$ cat src/rtl/div_ctrl_fsm.sv
// Sequencing controller for the 10/5-bit restoring divider datapath.
// Runs load, overflow check, N shift/subtract/restore steps, then presents Q and R.
module div_ctrl_fsm #(
  parameter int N     = 5,
  parameter int CNT_W = 3
) (
  input  logic clk_i,
  input  logic rst_i,
  input  logic start_i,
  input  logic sign_i,
  input  logic or_d_i,
  input  logic OV_not_i,
  output logic ldd_o,
  output logic ldw_o,
  output logic shw_o,
  output logic ldq_o,
  output logic shq_o,
  output logic q0_o,
  output logic d_sel_o,
  output logic w_sel_o,
  output logic out_sel_o,
  output logic busy_o,
  output logic q_valid_o,
  output logic r_valid_o,
  output logic done_o,
  output logic err_dz_o,
  output logic err_ov_o
);

  typedef enum logic [3:0] {
    IDLE, LOADX, OVCHK, SHIFT, SUB, ADJ, QFIN, OUTQ, OUTR, ERR_DZ, ERR_OV
  } state_e;

  state_e             state_q, state_d;
  logic [CNT_W-1:0]   cnt_q, cnt_d;
  logic               qbit_q, qbit_d;

  logic ldw_q, shw_q, ldq_q, shq_q, q0_q, d_sel_q, w_sel_q, out_sel_q;
  logic busy_q, q_valid_q, r_valid_q, done_q, err_dz_q, err_ov_q;
  logic ldw_d, shw_d, ldq_d, shq_d, q0_d, d_sel_d, w_sel_d, out_sel_d;
  logic busy_d, q_valid_d, r_valid_d, done_d, err_dz_d, err_ov_d;

  always_comb begin
    state_d = state_q;
    cnt_d   = cnt_q;
    qbit_d  = qbit_q;
    case (state_q)
      IDLE:   if (start_i) state_d = or_d_i ? LOADX : ERR_DZ;
      LOADX: begin
        cnt_d   = '0;
        qbit_d  = 1'b0;
        state_d = OVCHK;
      end
      OVCHK:  state_d = OV_not_i ? SHIFT : ERR_OV;
      SHIFT:  state_d = SUB;
      SUB:    state_d = ADJ;
      ADJ: begin
        qbit_d = ~sign_i;
        if (cnt_q == CNT_W'(N - 1)) begin
          state_d = QFIN;
        end else begin
          cnt_d   = cnt_q + CNT_W'(1);
          state_d = SHIFT;
        end
      end
      QFIN:   state_d = OUTQ;
      OUTQ:   state_d = OUTR;
      OUTR, ERR_DZ, ERR_OV: state_d = IDLE;
      default: state_d = IDLE;
    endcase
  end

  // Outputs are decoded from the next state so the registered copy matches the current state.
  always_comb begin
    ldw_d = 1'b0; shw_d = 1'b0; ldq_d = 1'b0; shq_d = 1'b0; q0_d = 1'b0;
    d_sel_d = 1'b0; w_sel_d = 1'b0; out_sel_d = 1'b0;
    q_valid_d = 1'b0; r_valid_d = 1'b0; done_d = 1'b0;
    err_dz_d = 1'b0; err_ov_d = 1'b0;
    busy_d = (state_d != IDLE);
    case (state_d)
      LOADX: begin
        ldw_d = 1'b1; w_sel_d = 1'b1; ldq_d = 1'b1;
      end
      SHIFT: begin
        shw_d = 1'b1; shq_d = 1'b1; q0_d = qbit_d;
      end
      SUB: begin
        ldw_d = 1'b1; d_sel_d = 1'b1;
      end
      QFIN: begin
        shq_d = 1'b1; q0_d = qbit_d;
      end
      OUTQ:   q_valid_d = 1'b1;
      OUTR: begin
        out_sel_d = 1'b1; r_valid_d = 1'b1; done_d = 1'b1;
      end
      ERR_DZ: begin
        done_d = 1'b1; err_dz_d = 1'b1;
      end
      ERR_OV: begin
        done_d = 1'b1; err_ov_d = 1'b1;
      end
      default: ;
    endcase
  end

  always_ff @(posedge clk_i) begin
    if (rst_i) begin
      state_q   <= IDLE;
      cnt_q     <= '0;
      qbit_q    <= 1'b0;
      ldw_q     <= 1'b0;
      shw_q     <= 1'b0;
      ldq_q     <= 1'b0;
      shq_q     <= 1'b0;
      q0_q      <= 1'b0;
      d_sel_q   <= 1'b0;
      w_sel_q   <= 1'b0;
      out_sel_q <= 1'b0;
      busy_q    <= 1'b0;
      q_valid_q <= 1'b0;
      r_valid_q <= 1'b0;
      done_q    <= 1'b0;
      err_dz_q  <= 1'b0;
      err_ov_q  <= 1'b0;
    end else begin
      state_q   <= state_d;
      cnt_q     <= cnt_d;
      qbit_q    <= qbit_d;
      ldw_q     <= ldw_d;
      shw_q     <= shw_d;
      ldq_q     <= ldq_d;
      shq_q     <= shq_d;
      q0_q      <= q0_d;
      d_sel_q   <= d_sel_d;
      w_sel_q   <= w_sel_d;
      out_sel_q <= out_sel_d;
      busy_q    <= busy_d;
      q_valid_q <= q_valid_d;
      r_valid_q <= r_valid_d;
      done_q    <= done_d;
      err_dz_q  <= err_dz_d;
      err_ov_q  <= err_ov_d;
    end
  end

  // The restore load depends on the subtraction result seen during ADJ, so it cannot be registered.
  assign ldd_o     = (state_q == IDLE) & start_i;
  assign ldw_o     = ldw_q | ((state_q == ADJ) & sign_i);
  assign shw_o     = shw_q;
  assign ldq_o     = ldq_q;
  assign shq_o     = shq_q;
  assign q0_o      = q0_q;
  assign d_sel_o   = d_sel_q;
  assign w_sel_o   = w_sel_q;
  assign out_sel_o = out_sel_q;
  assign busy_o    = busy_q;
  assign q_valid_o = q_valid_q;
  assign r_valid_o = r_valid_q;
  assign done_o    = done_q;
  assign err_dz_o  = err_dz_q;
  assign err_ov_o  = err_ov_q;

endmodule

$ cat config.mk
export PLATFORM = asap7
export DESIGN_NAME = div_ctrl_fsm
export DESIGN_NICKNAME = d
export VERILOG_FILES = /design/src/rtl/div_ctrl_fsm.sv
export SDC_FILE = /design/constraint.sdc
export NUM_CORES = 1
export LEC_CHECK = 0
export ABC_AREA = 1
export BUFFER_PORTS_ARGS = -buffer_cell BUFx2_ASAP7_75t_R
export CORE_MARGIN = 3
export CORE_UTILIZATION = 37
export CORNER = WC
export DETAILED_ROUTE_END_ITERATION = 12
export GPL_TIMING_DRIVEN = 0
export REMOVE_ABC_BUFFERS = 1
export SETUP_SLACK_MARGIN = 15.0
export SLEW_MARGIN = 25
export SYNTH_ARGS = -nofsm -noshare
export SYNTH_HDL_FRONTEND = slang
export SYNTH_SLANG_ARGS = --single-unit
$ cat constraint.sdc
# times in ps, capacitances in fF
create_clock -name clk_i -period 450 [get_ports clk_i]
set_clock_uncertainty 15 [all_clocks]
set_input_delay 67.5 -clock clk_i [delete_from_list [all_inputs] [get_ports clk_i]]
set_output_delay 67.5 -clock clk_i [all_outputs]
set_load 2 [all_outputs]
# --- Yosys cells after proc, flatten, opt, wreduce, memory -nomap -nowiden ---
# Cells that the tools add are included.
# Widths: inputs -> output; s select.
totals:
  regBits: 20
  inputBits: 6
  output_inout_bits: 15
  wordCells: 64
classes:
  addsub: 1
  eq_ne: 17
  mux: 18
  bitwise: 5
  reduce_logical: 8
ops:
  columns: ["operator", "n"]
  rows:
  - ["$pmux 4 s8", 1]
  - ["$eq 4x3->1 const B", 7]
  - ["$eq 4x2->1 const B", 3]
  - ["$eq 4x4->1 const B", 3]
  - ["$mux 4", 3]
  - ["$mux 1", 10]
  - ["$eq 4x1->1 const B", 2]
  - ["$mux 3", 2]
  - ["$pmux 3 s2", 1]
  - ["$reduce_or 2->1", 3]
  - ["$logic_not 4->1", 1]
  - ["$reduce_bool 4->1", 1]
  - ["$add 3x1->3 const B", 1]
  - ["$eq 3x3->1 const B", 1]
  - ["$reduce_or 3->1", 1]
  - ["$and 1x1->1", 2]
  - ["$ne 2x2->1 const B", 1]
  - ["$not 1->1", 2]
  - ["$pmux 1 s2", 1]
  - ["$reduce_and 2->1", 1]
  - ["$reduce_bool 2->1", 1]
  - ["$or 1x1->1", 1]

# --- Longest topological paths before layout ---
# Gate-level depths: netlist (run 1).
logic_depth:
  ltp_word: 7
  ltp_mapped: 9

# --- Worst setup path before layout (run 1) ---
# OpenSTA, ideal clock, no wires.
synth_path:
  path_type: "reg2reg"
  from: "register state_q[0]"
  to: "register busy_q, in the netlist busy_o"
  setup_time_ps: 29.9
  t_arrival_ps: 326.9
  required_time_ps: 405.1
  path_slack_ps: 78.2
  stages_incl_launch_ff: 10
  n_path_buf: 0
  path_cell_list: "DFFHQNx1 INVx3 NAND2x1 NOR2x2 NAND2x2 NAND3x1 INVx1 NAND2x1 INVx1 AOI21x1"
synth_between:
  elab_chain_len: 3
  elab_cells_between_ends: 11
synth_rtl:
  columns: ["element", "line_no", "text"]
  rows:
  - ["from (decl)", "34", "state_e state_q, state_d;"]
  - ["from (signal assigned)", "127", "state_q <= state_d;"]
  - ["$eq 4x3->1, or another cell as far along", "47", "case (state_q)"]
  - ["$pmux 4 s8 *", "47", null]
  - ["$reduce_bool 4->1 *", "79", "busy_d = (state_d != IDLE);"]
  - ["to (signal assigned)", "138", "busy_q <= busy_d;"]
  - ["to (decl)", "39", "logic busy_q, q_valid_q, r_valid_q, done_q, err_dz_q, err_ov_q;"]
# Every way passes the cells marked *; elsewhere a longest branch is shown, timed or not.
# A chain may end at the register's enable or synchronous reset.

# --- Worst setup path after layout (run 1) ---
layout_path:
  from: "register state_q[0]"
  to: "output port ldw_o"
layout_between:
  elab_chain_len: 3
layout_rtl:
  columns: ["element", "line_no", "text"]
  rows:
  - ["$eq 4x3->1", "149", "assign ldw_o = ldw_q | ((state_q == ADJ) & sign_i);"]
  - ["$and 1x1->1", "149", null]
  - ["$or 1x1->1", "149", null]
  - ["to (decl)", "14", "output logic ldw_o,"]
# No other way between the ends.

==> results of run 1 <==
## cells by family (layout without fill, tap and decap cells)
logic type,Yosys count,count (layout),share of synthesized area
AO/OA/AOI/OAI,15,15,0.1215
flip-flops,19,19,0.4051
buffers and inverters,28,54,0.1023
AND/OR/NAND/NOR,46,46,0.3710
## stage by stage
stage               setup slack (ps)  std cells  area (um^2)
floorplan                      78.07        105        13.46
global placement               53.28        167        16.14
detailed placement             53.14        167        16.14
CTS                            27.28        176        16.96
global route                   16.12        176        16.96
finish                         30.43        176        16.96
## state kept, by name, indices dropped and copies added, names as in the netlist
signal and cells:
shw_o 1, d_sel_o 1, shq_o 1, err_ov_o 1, ldw_q 1, cnt_q 3, q_valid_o 1, err_dz_o 1
busy_o 1, qbit_q 1, r_valid_o 1, q0_o 1, state_q 4, w_sel_o 1
## area by class of cell
type                    count  share of cell area
flip-flops and latches     19              0.3276
inverters                  25             0.06965
well taps                  42             0.07223
repair buffers             25              0.1083
multi-input cells          61              0.3972
clock buffers               4             0.02494
## how the worst min path moves through the flow
stage                      start       end  slack [ps]  cells past startpoint
after floorplan            rst_i    busy_o          44                      1
after global placement    qbit_q    qbit_q          81                      2
after detailed placement  qbit_q    qbit_q          83                      2
after CTS                 or_d_i  err_dz_o          12                      3
after global routing      or_d_i  err_dz_o           8                      3
final                     or_d_i  err_dz_o          12                      3
## power groups by stage
stage | Clock, mW | Combinational [mW] | Sequential, mW
CTS | 0.0253 | 0.0227 | 0.0443
finish | 0.0251 | 0.0222 | 0.0442
floorplan | 0 | 0.0159 | 0.0463
global placement | 0 | 0.0208 | 0.0464
global route | 0.0270 | 0.0236 | 0.0444
detailed placement | 0 | 0.0209 | 0.0464
## metal layers
metal | up-vias | share of wire
M7 | - | 0
M5 | 0 | 0.078
M4 | 21 | 0.086
M1 | 370 | -
M2 | 400 | 0.30
M6 | 0 | 0
M3 | 32 | 0.53
## worst register-to-register path: cells and delay by family (launching register included)
kind	cells	stage delay (ps)
AOI/OAI and AO/OA	1	19
buffers and inverters	4	107
DFF	1	125
and+or+nand+nor	5	125
## repair_timing
| action | CTS | global route |
|---|---|---|
| setup buffers | 5 | 0 |
| resized for setup | 1 | 0 |
| endpoints found under the hold margin | 0 | 0 |
| setup endpoints to repair | 1 | 0 |
## cells in the final DEF (no fill, tap or decap), drive strengths merged
master / count
AND4: 1
OA21: 4
NOR3: 1
NAND3: 1
AND3: 4
NOR2: 20
AO21: 2
NAND2: 14
AND2: 5
OAI22: 1
OAI21: 4
BUF: 29
AOI21: 4
DFFHQN: 19
INV: 25
==> qor.txt, run 1 <==
Status -> finished, final reports clean
Critical path required time -> 368 ps
Worst-Skew Late Latency -> 69 ps
Combinational share of power -> 0.242
Most frequent cell after synthesis -> INVx1
M4 wire len -> 21 um
I/O pin cnt -> 21
CP max-delay cell -> DFFHQNx2
Async SR Flop Fraction -> 0
Initial DRC count -> 13
Min-delay worst type -> input port to flop
Cell Area, Synth -> 13.68 um^2
Placeable core area -> 34.29 um^2
Slew Limit Fails -> 0
Final hold vios -> 0
Hold WS -> 12.44 ps
Clk pin slew, worst setup/hold paths -> 53 ps
DP Wirelength -> 215.5 um
Worst path depth -> 5
Clock Path Buffers -> 2
Tcrit/Tclk final -> 0.9324
Maxcap violations -> 0
Avg WL per Cell -> 1.386 um
Num rows -> 21
Mapped Cells -> 108
Port bufs -> 20
Gpl congestion -> 0.4626
GR Overflow Total -> 0
Worst-path cell chain -> INVx3, NAND2x1, NOR2x2, AO21x1, BUFx2
Vias -> 823
Clock share of power -> 0.274
Total power -> 0.09144 mW
Final ANT Viol Nets -> 0
Critical Path Start -> state_q[0]
Worst vdd ir -> 1338 uV
Sw Share -> 0.2990
Pleak -> 220.3 nW
Synth area leader -> DFFHQNx1
Critical Path End -> ldw_o
Buf/Inv on CP -> 2
Synth area leaders -> DFFHQNx1 (41%), NOR2x2 (8.5%), NOR2x1 (7.7%)
Net count, final -> 141
CP endpoint kind -> output pin
Setup_tns -> 0 ps
P_int -> 0.06388 mW
Ys Warns -> 1
FF-to-FF Start -> state_q[0]
M4 usage -> 0.01315
R2r setup slk -> 37 ps
CTS Sinks -> 19
Capturing point of the worst reg2reg path -> busy_o
GRT Total Usage -> 0.02086
Worst Reg-to-Reg Cells -> 10
CP max FO -> 5
First-pass GRT wire length -> 387 um
CTS tree -> done
Least-Margin Pin Slew -> 96.83 ps
Die Ht -> 12.08 um
Tmin final -> 419.6 ps
M3 WL -> 130 um
Hold buffer count at cts -> 0
Register area share after synthesis -> 0.4051
CP top delay family -> flip-flops
Vias in the first global route -> 896
GR peak layer -> M3
Number of setup violations in the final report -> 0
Root Buffer Master -> BUFx2
CTS Buf Count -> 3
M2 GRT Util -> 0.03121
Main synth FF type -> DFFHQNx1
Synth top cells by count -> INVx1 (22), DFFHQNx1 (19), NOR2x1 (12)
Net Sw Power -> 0.02734 mW
Multi-input gate area -> 6.736 um^2
Die area -> 145.9 um^2
Antenna diodes -> 0
Rel. slew slack -> 0.6974
CP Class -> flop to output pin
Share of the synthesized area in the top cell type -> 0.4051
H-tree levels -> 1
Register Area -> 5.555 um^2
Die X -> 12.08 um
Layout cell share with drive strength beyond 1 -> 0.4179
Drt drc -> 0
Initial cell density of the core -> 0.3988
Routed Wire Length -> 244 um
Synth Area per Inst -> 0.1266 um^2
Global Route M3 Usage -> 0.04640
Critical Path Source Type -> flop
Largest net degree at the start of global routing -> 12
RSZ-0062 raised after global routing -> false
Fmax -> 2383 MHz
Filler instances -> 190
Wl on M2 -> 73 um
WP data arrival -> 337 ps
Power Dens Cells -> 5392 nW/um^2
Flop pwr share -> 0.484
Vias/cell -> 4.676
Synth cell types -> 20
Pre-Repair DR Iteration Count -> 2
Layout Area Growth over Synthesis -> 23.99%
Core Util, Final -> 0.4945
Synth Register Bits -> 19
Worst path max stage delay -> 115 ps
Note: power is estimated with default switching activity, not from simulation.
==> inputs of run 2 (changes only) <==
- PLACE_DENSITY_LB_ADDON: not set -> 0.1
==> run 2 against run 1 <==
  * Wire length shrank 3.3%
  * Combinational power hardly changed
  * First-iteration DRC count is 85% lower
  * Power grew 0.20%
  * Flip-flop and latch count did not move
  * Largest power group unchanged
  * Global-route usage about the same
  * Final cell count is 0.57% higher
  * Sequential share of layout area down 0.14 points
  * Critical path depth fell by 1
  * Hold slack better by 0.77 ps
  * Critical path type unchanged
==> qor.txt, run 2 (synthesized netlist as in run 1, its figures left out) <==
Initial DRC count -> 2
Final ANT Viol Nets -> 0
Total power -> 0.09162 mW
Wl on M2 -> 75 um
Sw Share -> 0.2982
Die Ht -> 12.08 um
Rel. slew slack -> 0.7002
CTS tree -> done
Die area -> 145.9 um^2
Placeable core area -> 34.29 um^2
Final hold vios -> 0
Pleak -> 221.4 nW
Avg WL per Cell -> 1.333 um
CTS Buf Count -> 3
Setup ws final -> 38.10 ps
Least-Margin Pin Slew -> 95.95 ps
Vias/cell -> 4.672
Antenna diodes -> 0
Design area -> 17.03 um^2
Num rows -> 21
Vias -> 827
Largest regs -> state_q: 4 flops, cnt_q: 3 flops
Worst slack at placement -> 54.31 ps
Tcrit/Tclk final -> 0.9153
Multi-input gate area -> 6.736 um^2
M4 wire len -> 18 um
Routed Wire Length -> 236 um
Core Util, Final -> 0.4966
Die X -> 12.08 um
M3 WL -> 121 um
GRT Total Usage -> 0.02072
Power Dens Cells -> 5380 nW/um^2
CP max FO -> 4
Clock share of power -> 0.273
I/O pin cnt -> 21
Worst vdd ir -> 1326 uV
Worst-Skew Late Latency -> 69 ps
R2r setup slk -> 51 ps
Net count, final -> 142
Flip-flop count of the largest register after layout -> 4
Gpl congestion -> 0.4682
Most frequent cells in the layout -> BUFx2 (28), INVx1 (22), DFFHQNx1 (18)
Commonest non-fill, non-tap cell in the layout -> BUFx2
Fmax -> 2428 MHz
Pre-Repair DR Iteration Count -> 2
Combinational share of power -> 0.245
Cells after DPL -> 167
P_int -> 0.06408 mW
Hold WS -> 13.20 ps
Flop pwr share -> 0.482
Layout Area Growth over Synthesis -> 24.52%
Port bufs -> 20
First-pass GRT wire length -> 384 um
Clk pin slew, worst setup/hold paths -> 50 ps
CP Class -> flop to output pin
DP Wirelength -> 208.1 um
Vias in the first global route -> 880
RSZ-0062 raised after global routing -> false
Slew Limit Fails -> 0
Setup_tns -> 0 ps
Register Area -> 5.555 um^2
Critical Path Source Type -> flop
WP data arrival -> 329 ps
Initial cell density of the core -> 0.3988
Filler instances -> 190
H-tree levels -> 1
Root Buffer Master -> BUFx2
Layout cell share with drive strength beyond 1 -> 0.4222
Critical path required time -> 368 ps
CTS Sinks -> 19
Tmin final -> 411.9 ps
Clock Path Buffers -> 2
Largest net degree at the start of global routing -> 12
Maxcap violations -> 0
Net Sw Power -> 0.02732 mW
Drt drc -> 0
Status -> finished, final reports clean
GR Overflow Total -> 0
Post-DP Area -> 16.14 um^2
Min-delay worst type -> input port to flop
Hold buffer count at cts -> 0
Fin cells -> 177
Number of setup violations in the final report -> 0
Top reg by flops -> state_q
CP endpoint kind -> output pin
## run 2: cell count changes in the layout (fill, tap and decap cells not counted), sizes merged
cell | before | now
BUF | 29 | 30
## run 2: final cells by class
cell class | count | area share
Multi-Input combinational cell | 61 | 0.3955
Timing Repair Buffer | 26 | 0.1122
Inverter | 25 | 0.06935
Sequential cell | 19 | 0.3262
Clock buffer | 4 | 0.02483
Tap cell | 42 | 0.07192
## run 2: per-layer routing
layer,share of wire,up-vias,GRT usage
M7,0,-,0
M6,0,0,0
M5,0.089,0,0.01255
M4,0.076,20,0.01261
M3,0.51,29,0.04396
M2,0.32,406,0.03238
M1,-,372,-
## run 2: final timing paths
kind                   start  endpoint  cells past startpoint
setup / recovery  state_q[3]     ldd_o                      4
hold / removal        or_d_i  err_dz_o                      3
setup reg to reg  state_q[0]  cnt_q[1]                      9
hold reg to reg       qbit_q    qbit_q                      2
## run 2: repair_timing
action,4_1_cts,5_1_grt
hold endpoints to repair,0,0
resized for setup,1,0
setup endpoints to repair,1,1
gates cloned,0,0
setup buffers,5,1
## run 2: critical path, stage by stage (launching register included)
cell and delay [ps]:
DFFHQNx1 111, AND2x2 60, NAND2x2 29, NOR2x2 22
BUFx2 40
## run 2: power by group through the flow
stage,Clock [mW],Sequential (mW),Combinational [mW]
finish,0.0250,0.0441,0.0225
detailed placement,0,0.0464,0.0209
floorplan,0,0.0463,0.0159
global route,0.0268,0.0443,0.0239
global placement,0,0.0464,0.0208
CTS,0.0255,0.0441,0.0230
==> inputs of run 3 (changes only) <==
- MAX_ROUTING_LAYER: not set -> M5
==> run 3 against run 2 <==
  * Power about the same
  * Clock-buffer cell count unchanged
  * Global-route usage increased by 0.63 points
==> qor.txt, run 3 (synthesized netlist as in run 1, its figures left out) <==
Status -> finished, final reports clean
Rel. slew slack -> 0.7019
CTS Buf Count -> 3
DP Wirelength -> 208.1 um
Gpl congestion -> 0.4902
Largest net degree at the start of global routing -> 12
Clock share of power -> 0.272
Most frequent cells in the layout -> BUFx2 (28), INVx1 (22), DFFHQNx1 (18)
Drt drc -> 0
Cells after DPL -> 167
Least-Margin Pin Slew -> 95.39 ps
Worst path depth -> 4
Avg WL per Cell -> 1.328 um
Root Buffer Master -> BUFx2
Buf/Inv on CP -> 1
Hold Path Depth -> 3
H-tree levels -> 1
Worst Reg-to-Reg Cells -> 9
P_int -> 0.06408 mW
GRT Total Usage -> 0.02700
CP endpoint kind -> output pin
I/O pin cnt -> 21
Maxcap violations -> 0
Flip-flop count of the largest register after layout -> 4
Tcrit/Tclk final -> 0.9140
Slew Limit Fails -> 0
Fmax -> 2431 MHz
Power Dens Cells -> 5375 nW/um^2
Final hold vios -> 0
RSZ-0062 raised after global routing -> false
Commonest non-fill, non-tap cell in the layout -> BUFx2
Clock Path Buffers -> 2
Vias in the first global route -> 872
First-pass GRT wire length -> 385 um
Largest regs -> state_q: 4 flops, cnt_q: 3 flops
Fin cells -> 177
Worst path max stage delay -> 111 ps
Die Ht -> 12.08 um
Antenna diodes -> 0
Pleak -> 221.4 nW
Pre-Repair DR Iteration Count -> 2
Setup_tns -> 0 ps
Flop pwr share -> 0.482
Final ANT Viol Nets -> 0
CP Class -> flop to output pin
WP data arrival -> 329 ps
Tmin final -> 411.3 ps
Worst-Skew Late Latency -> 69 ps
Sw Share -> 0.2975
Layout cell share with drive strength beyond 1 -> 0.4222
Top reg by flops -> state_q
Layout Area Growth over Synthesis -> 24.52%
CTS Sinks -> 19
Worst-path cell chain -> AND2x2, NAND2x2, NOR2x2, BUFx2
CP top delay family -> flip-flops
Routed Wire Length -> 235 um
Initial DRC count -> 2
Vias -> 817
Net Sw Power -> 0.02723 mW
Placeable core area -> 34.29 um^2
CP max FO -> 4
Port bufs -> 20
CTS tree -> done
Die X -> 12.08 um
CP max-delay cell -> DFFHQNx1
Die area -> 145.9 um^2
GR Overflow Total -> 0
Critical Path Source Type -> flop
Combinational share of power -> 0.246
Worst vdd ir -> 1326 uV
Clk pin slew, worst setup/hold paths -> 50 ps
Net count, final -> 142
Initial cell density of the core -> 0.3988
Num rows -> 21
Min-delay worst type -> input port to flop
Critical path required time -> 368 ps
Vias/cell -> 4.616
Number of setup violations in the final report -> 0
Hold buffer count at cts -> 0
R2r setup slk -> 51 ps
## run 3: cell counts in the layout (fill, tap and decap cells not counted)
No cell type changed its count.
## run 3: area by class of cell
type / count / area [um^2]
Inverter: 25 / 1.181
Clock buffer: 4 / 0.4228
Tap cell: 42 / 1.225
Sequential cell: 19 / 5.555
Timing Repair Buffer: 26 / 1.910
Multi-Input combinational cell: 61 / 6.736
Fill cell: 190 / 17.26
## run 3: layer usage
layer	GRT usage	up-vias	wire length, um
M7	-	-	0
M6	-	0	0
M5	0.009823	0	17
M4	0.01208	21	16
M3	0.04599	28	124
M2	0.03284	396	76
M1	-	372	-
## run 3: metrics by stage
stage	utilization	area (um^2)	power, mW	hold WS, ps	setup slack, ps
finish	0.4966	17.03	0.09153	13.83	38.72
global route	0.4966	17.03	0.09493	9.484	22.71
CTS	0.4945	16.96	0.09260	11.65	23.17
detailed placement	0.4707	16.14	0.06730	82.22	54.24
global placement	0.4707	16.14	0.06726	82.37	53.04
floorplan	-	13.46	0.06220	43.82	78.07
## run 3: worst register-to-register path, delay by kind of cell, from the launching register on
kind	cells	stage delay (ps)
DFF	1	119
AOI/OAI and AO/OA	1	33
buffers and inverters	2	63
and+or+nand+nor	6	149
## run 3: what timing repair did
item | CTS | global route
pin swaps | 0 | 0
endpoints found under the setup margin | 1 | 1
gates resized for setup | 1 | 0
setup buffers | 5 | 1
## run 3: path summary, 6_finish.rpt
| path | startpoint | end |
|---|---|---|
| min reg2reg | qbit_q | qbit_q |
| min | or_d_i | err_dz_o |
| max reg2reg | state_q[0] | cnt_q[1] |
| max | state_q[3] | ldd_o |
## run 3: power by group through the flow
stage          Combinational (mW)  Clock, mW  Sequential (mW)
3_3_place_gp               0.0208          0           0.0464
5_1_grt                    0.0239     0.0268           0.0443
6_report                   0.0225     0.0249           0.0441
3_5_place_dp               0.0209          0           0.0464
2_1_floorplan              0.0159          0           0.0463
4_1_cts                    0.0230     0.0255           0.0441
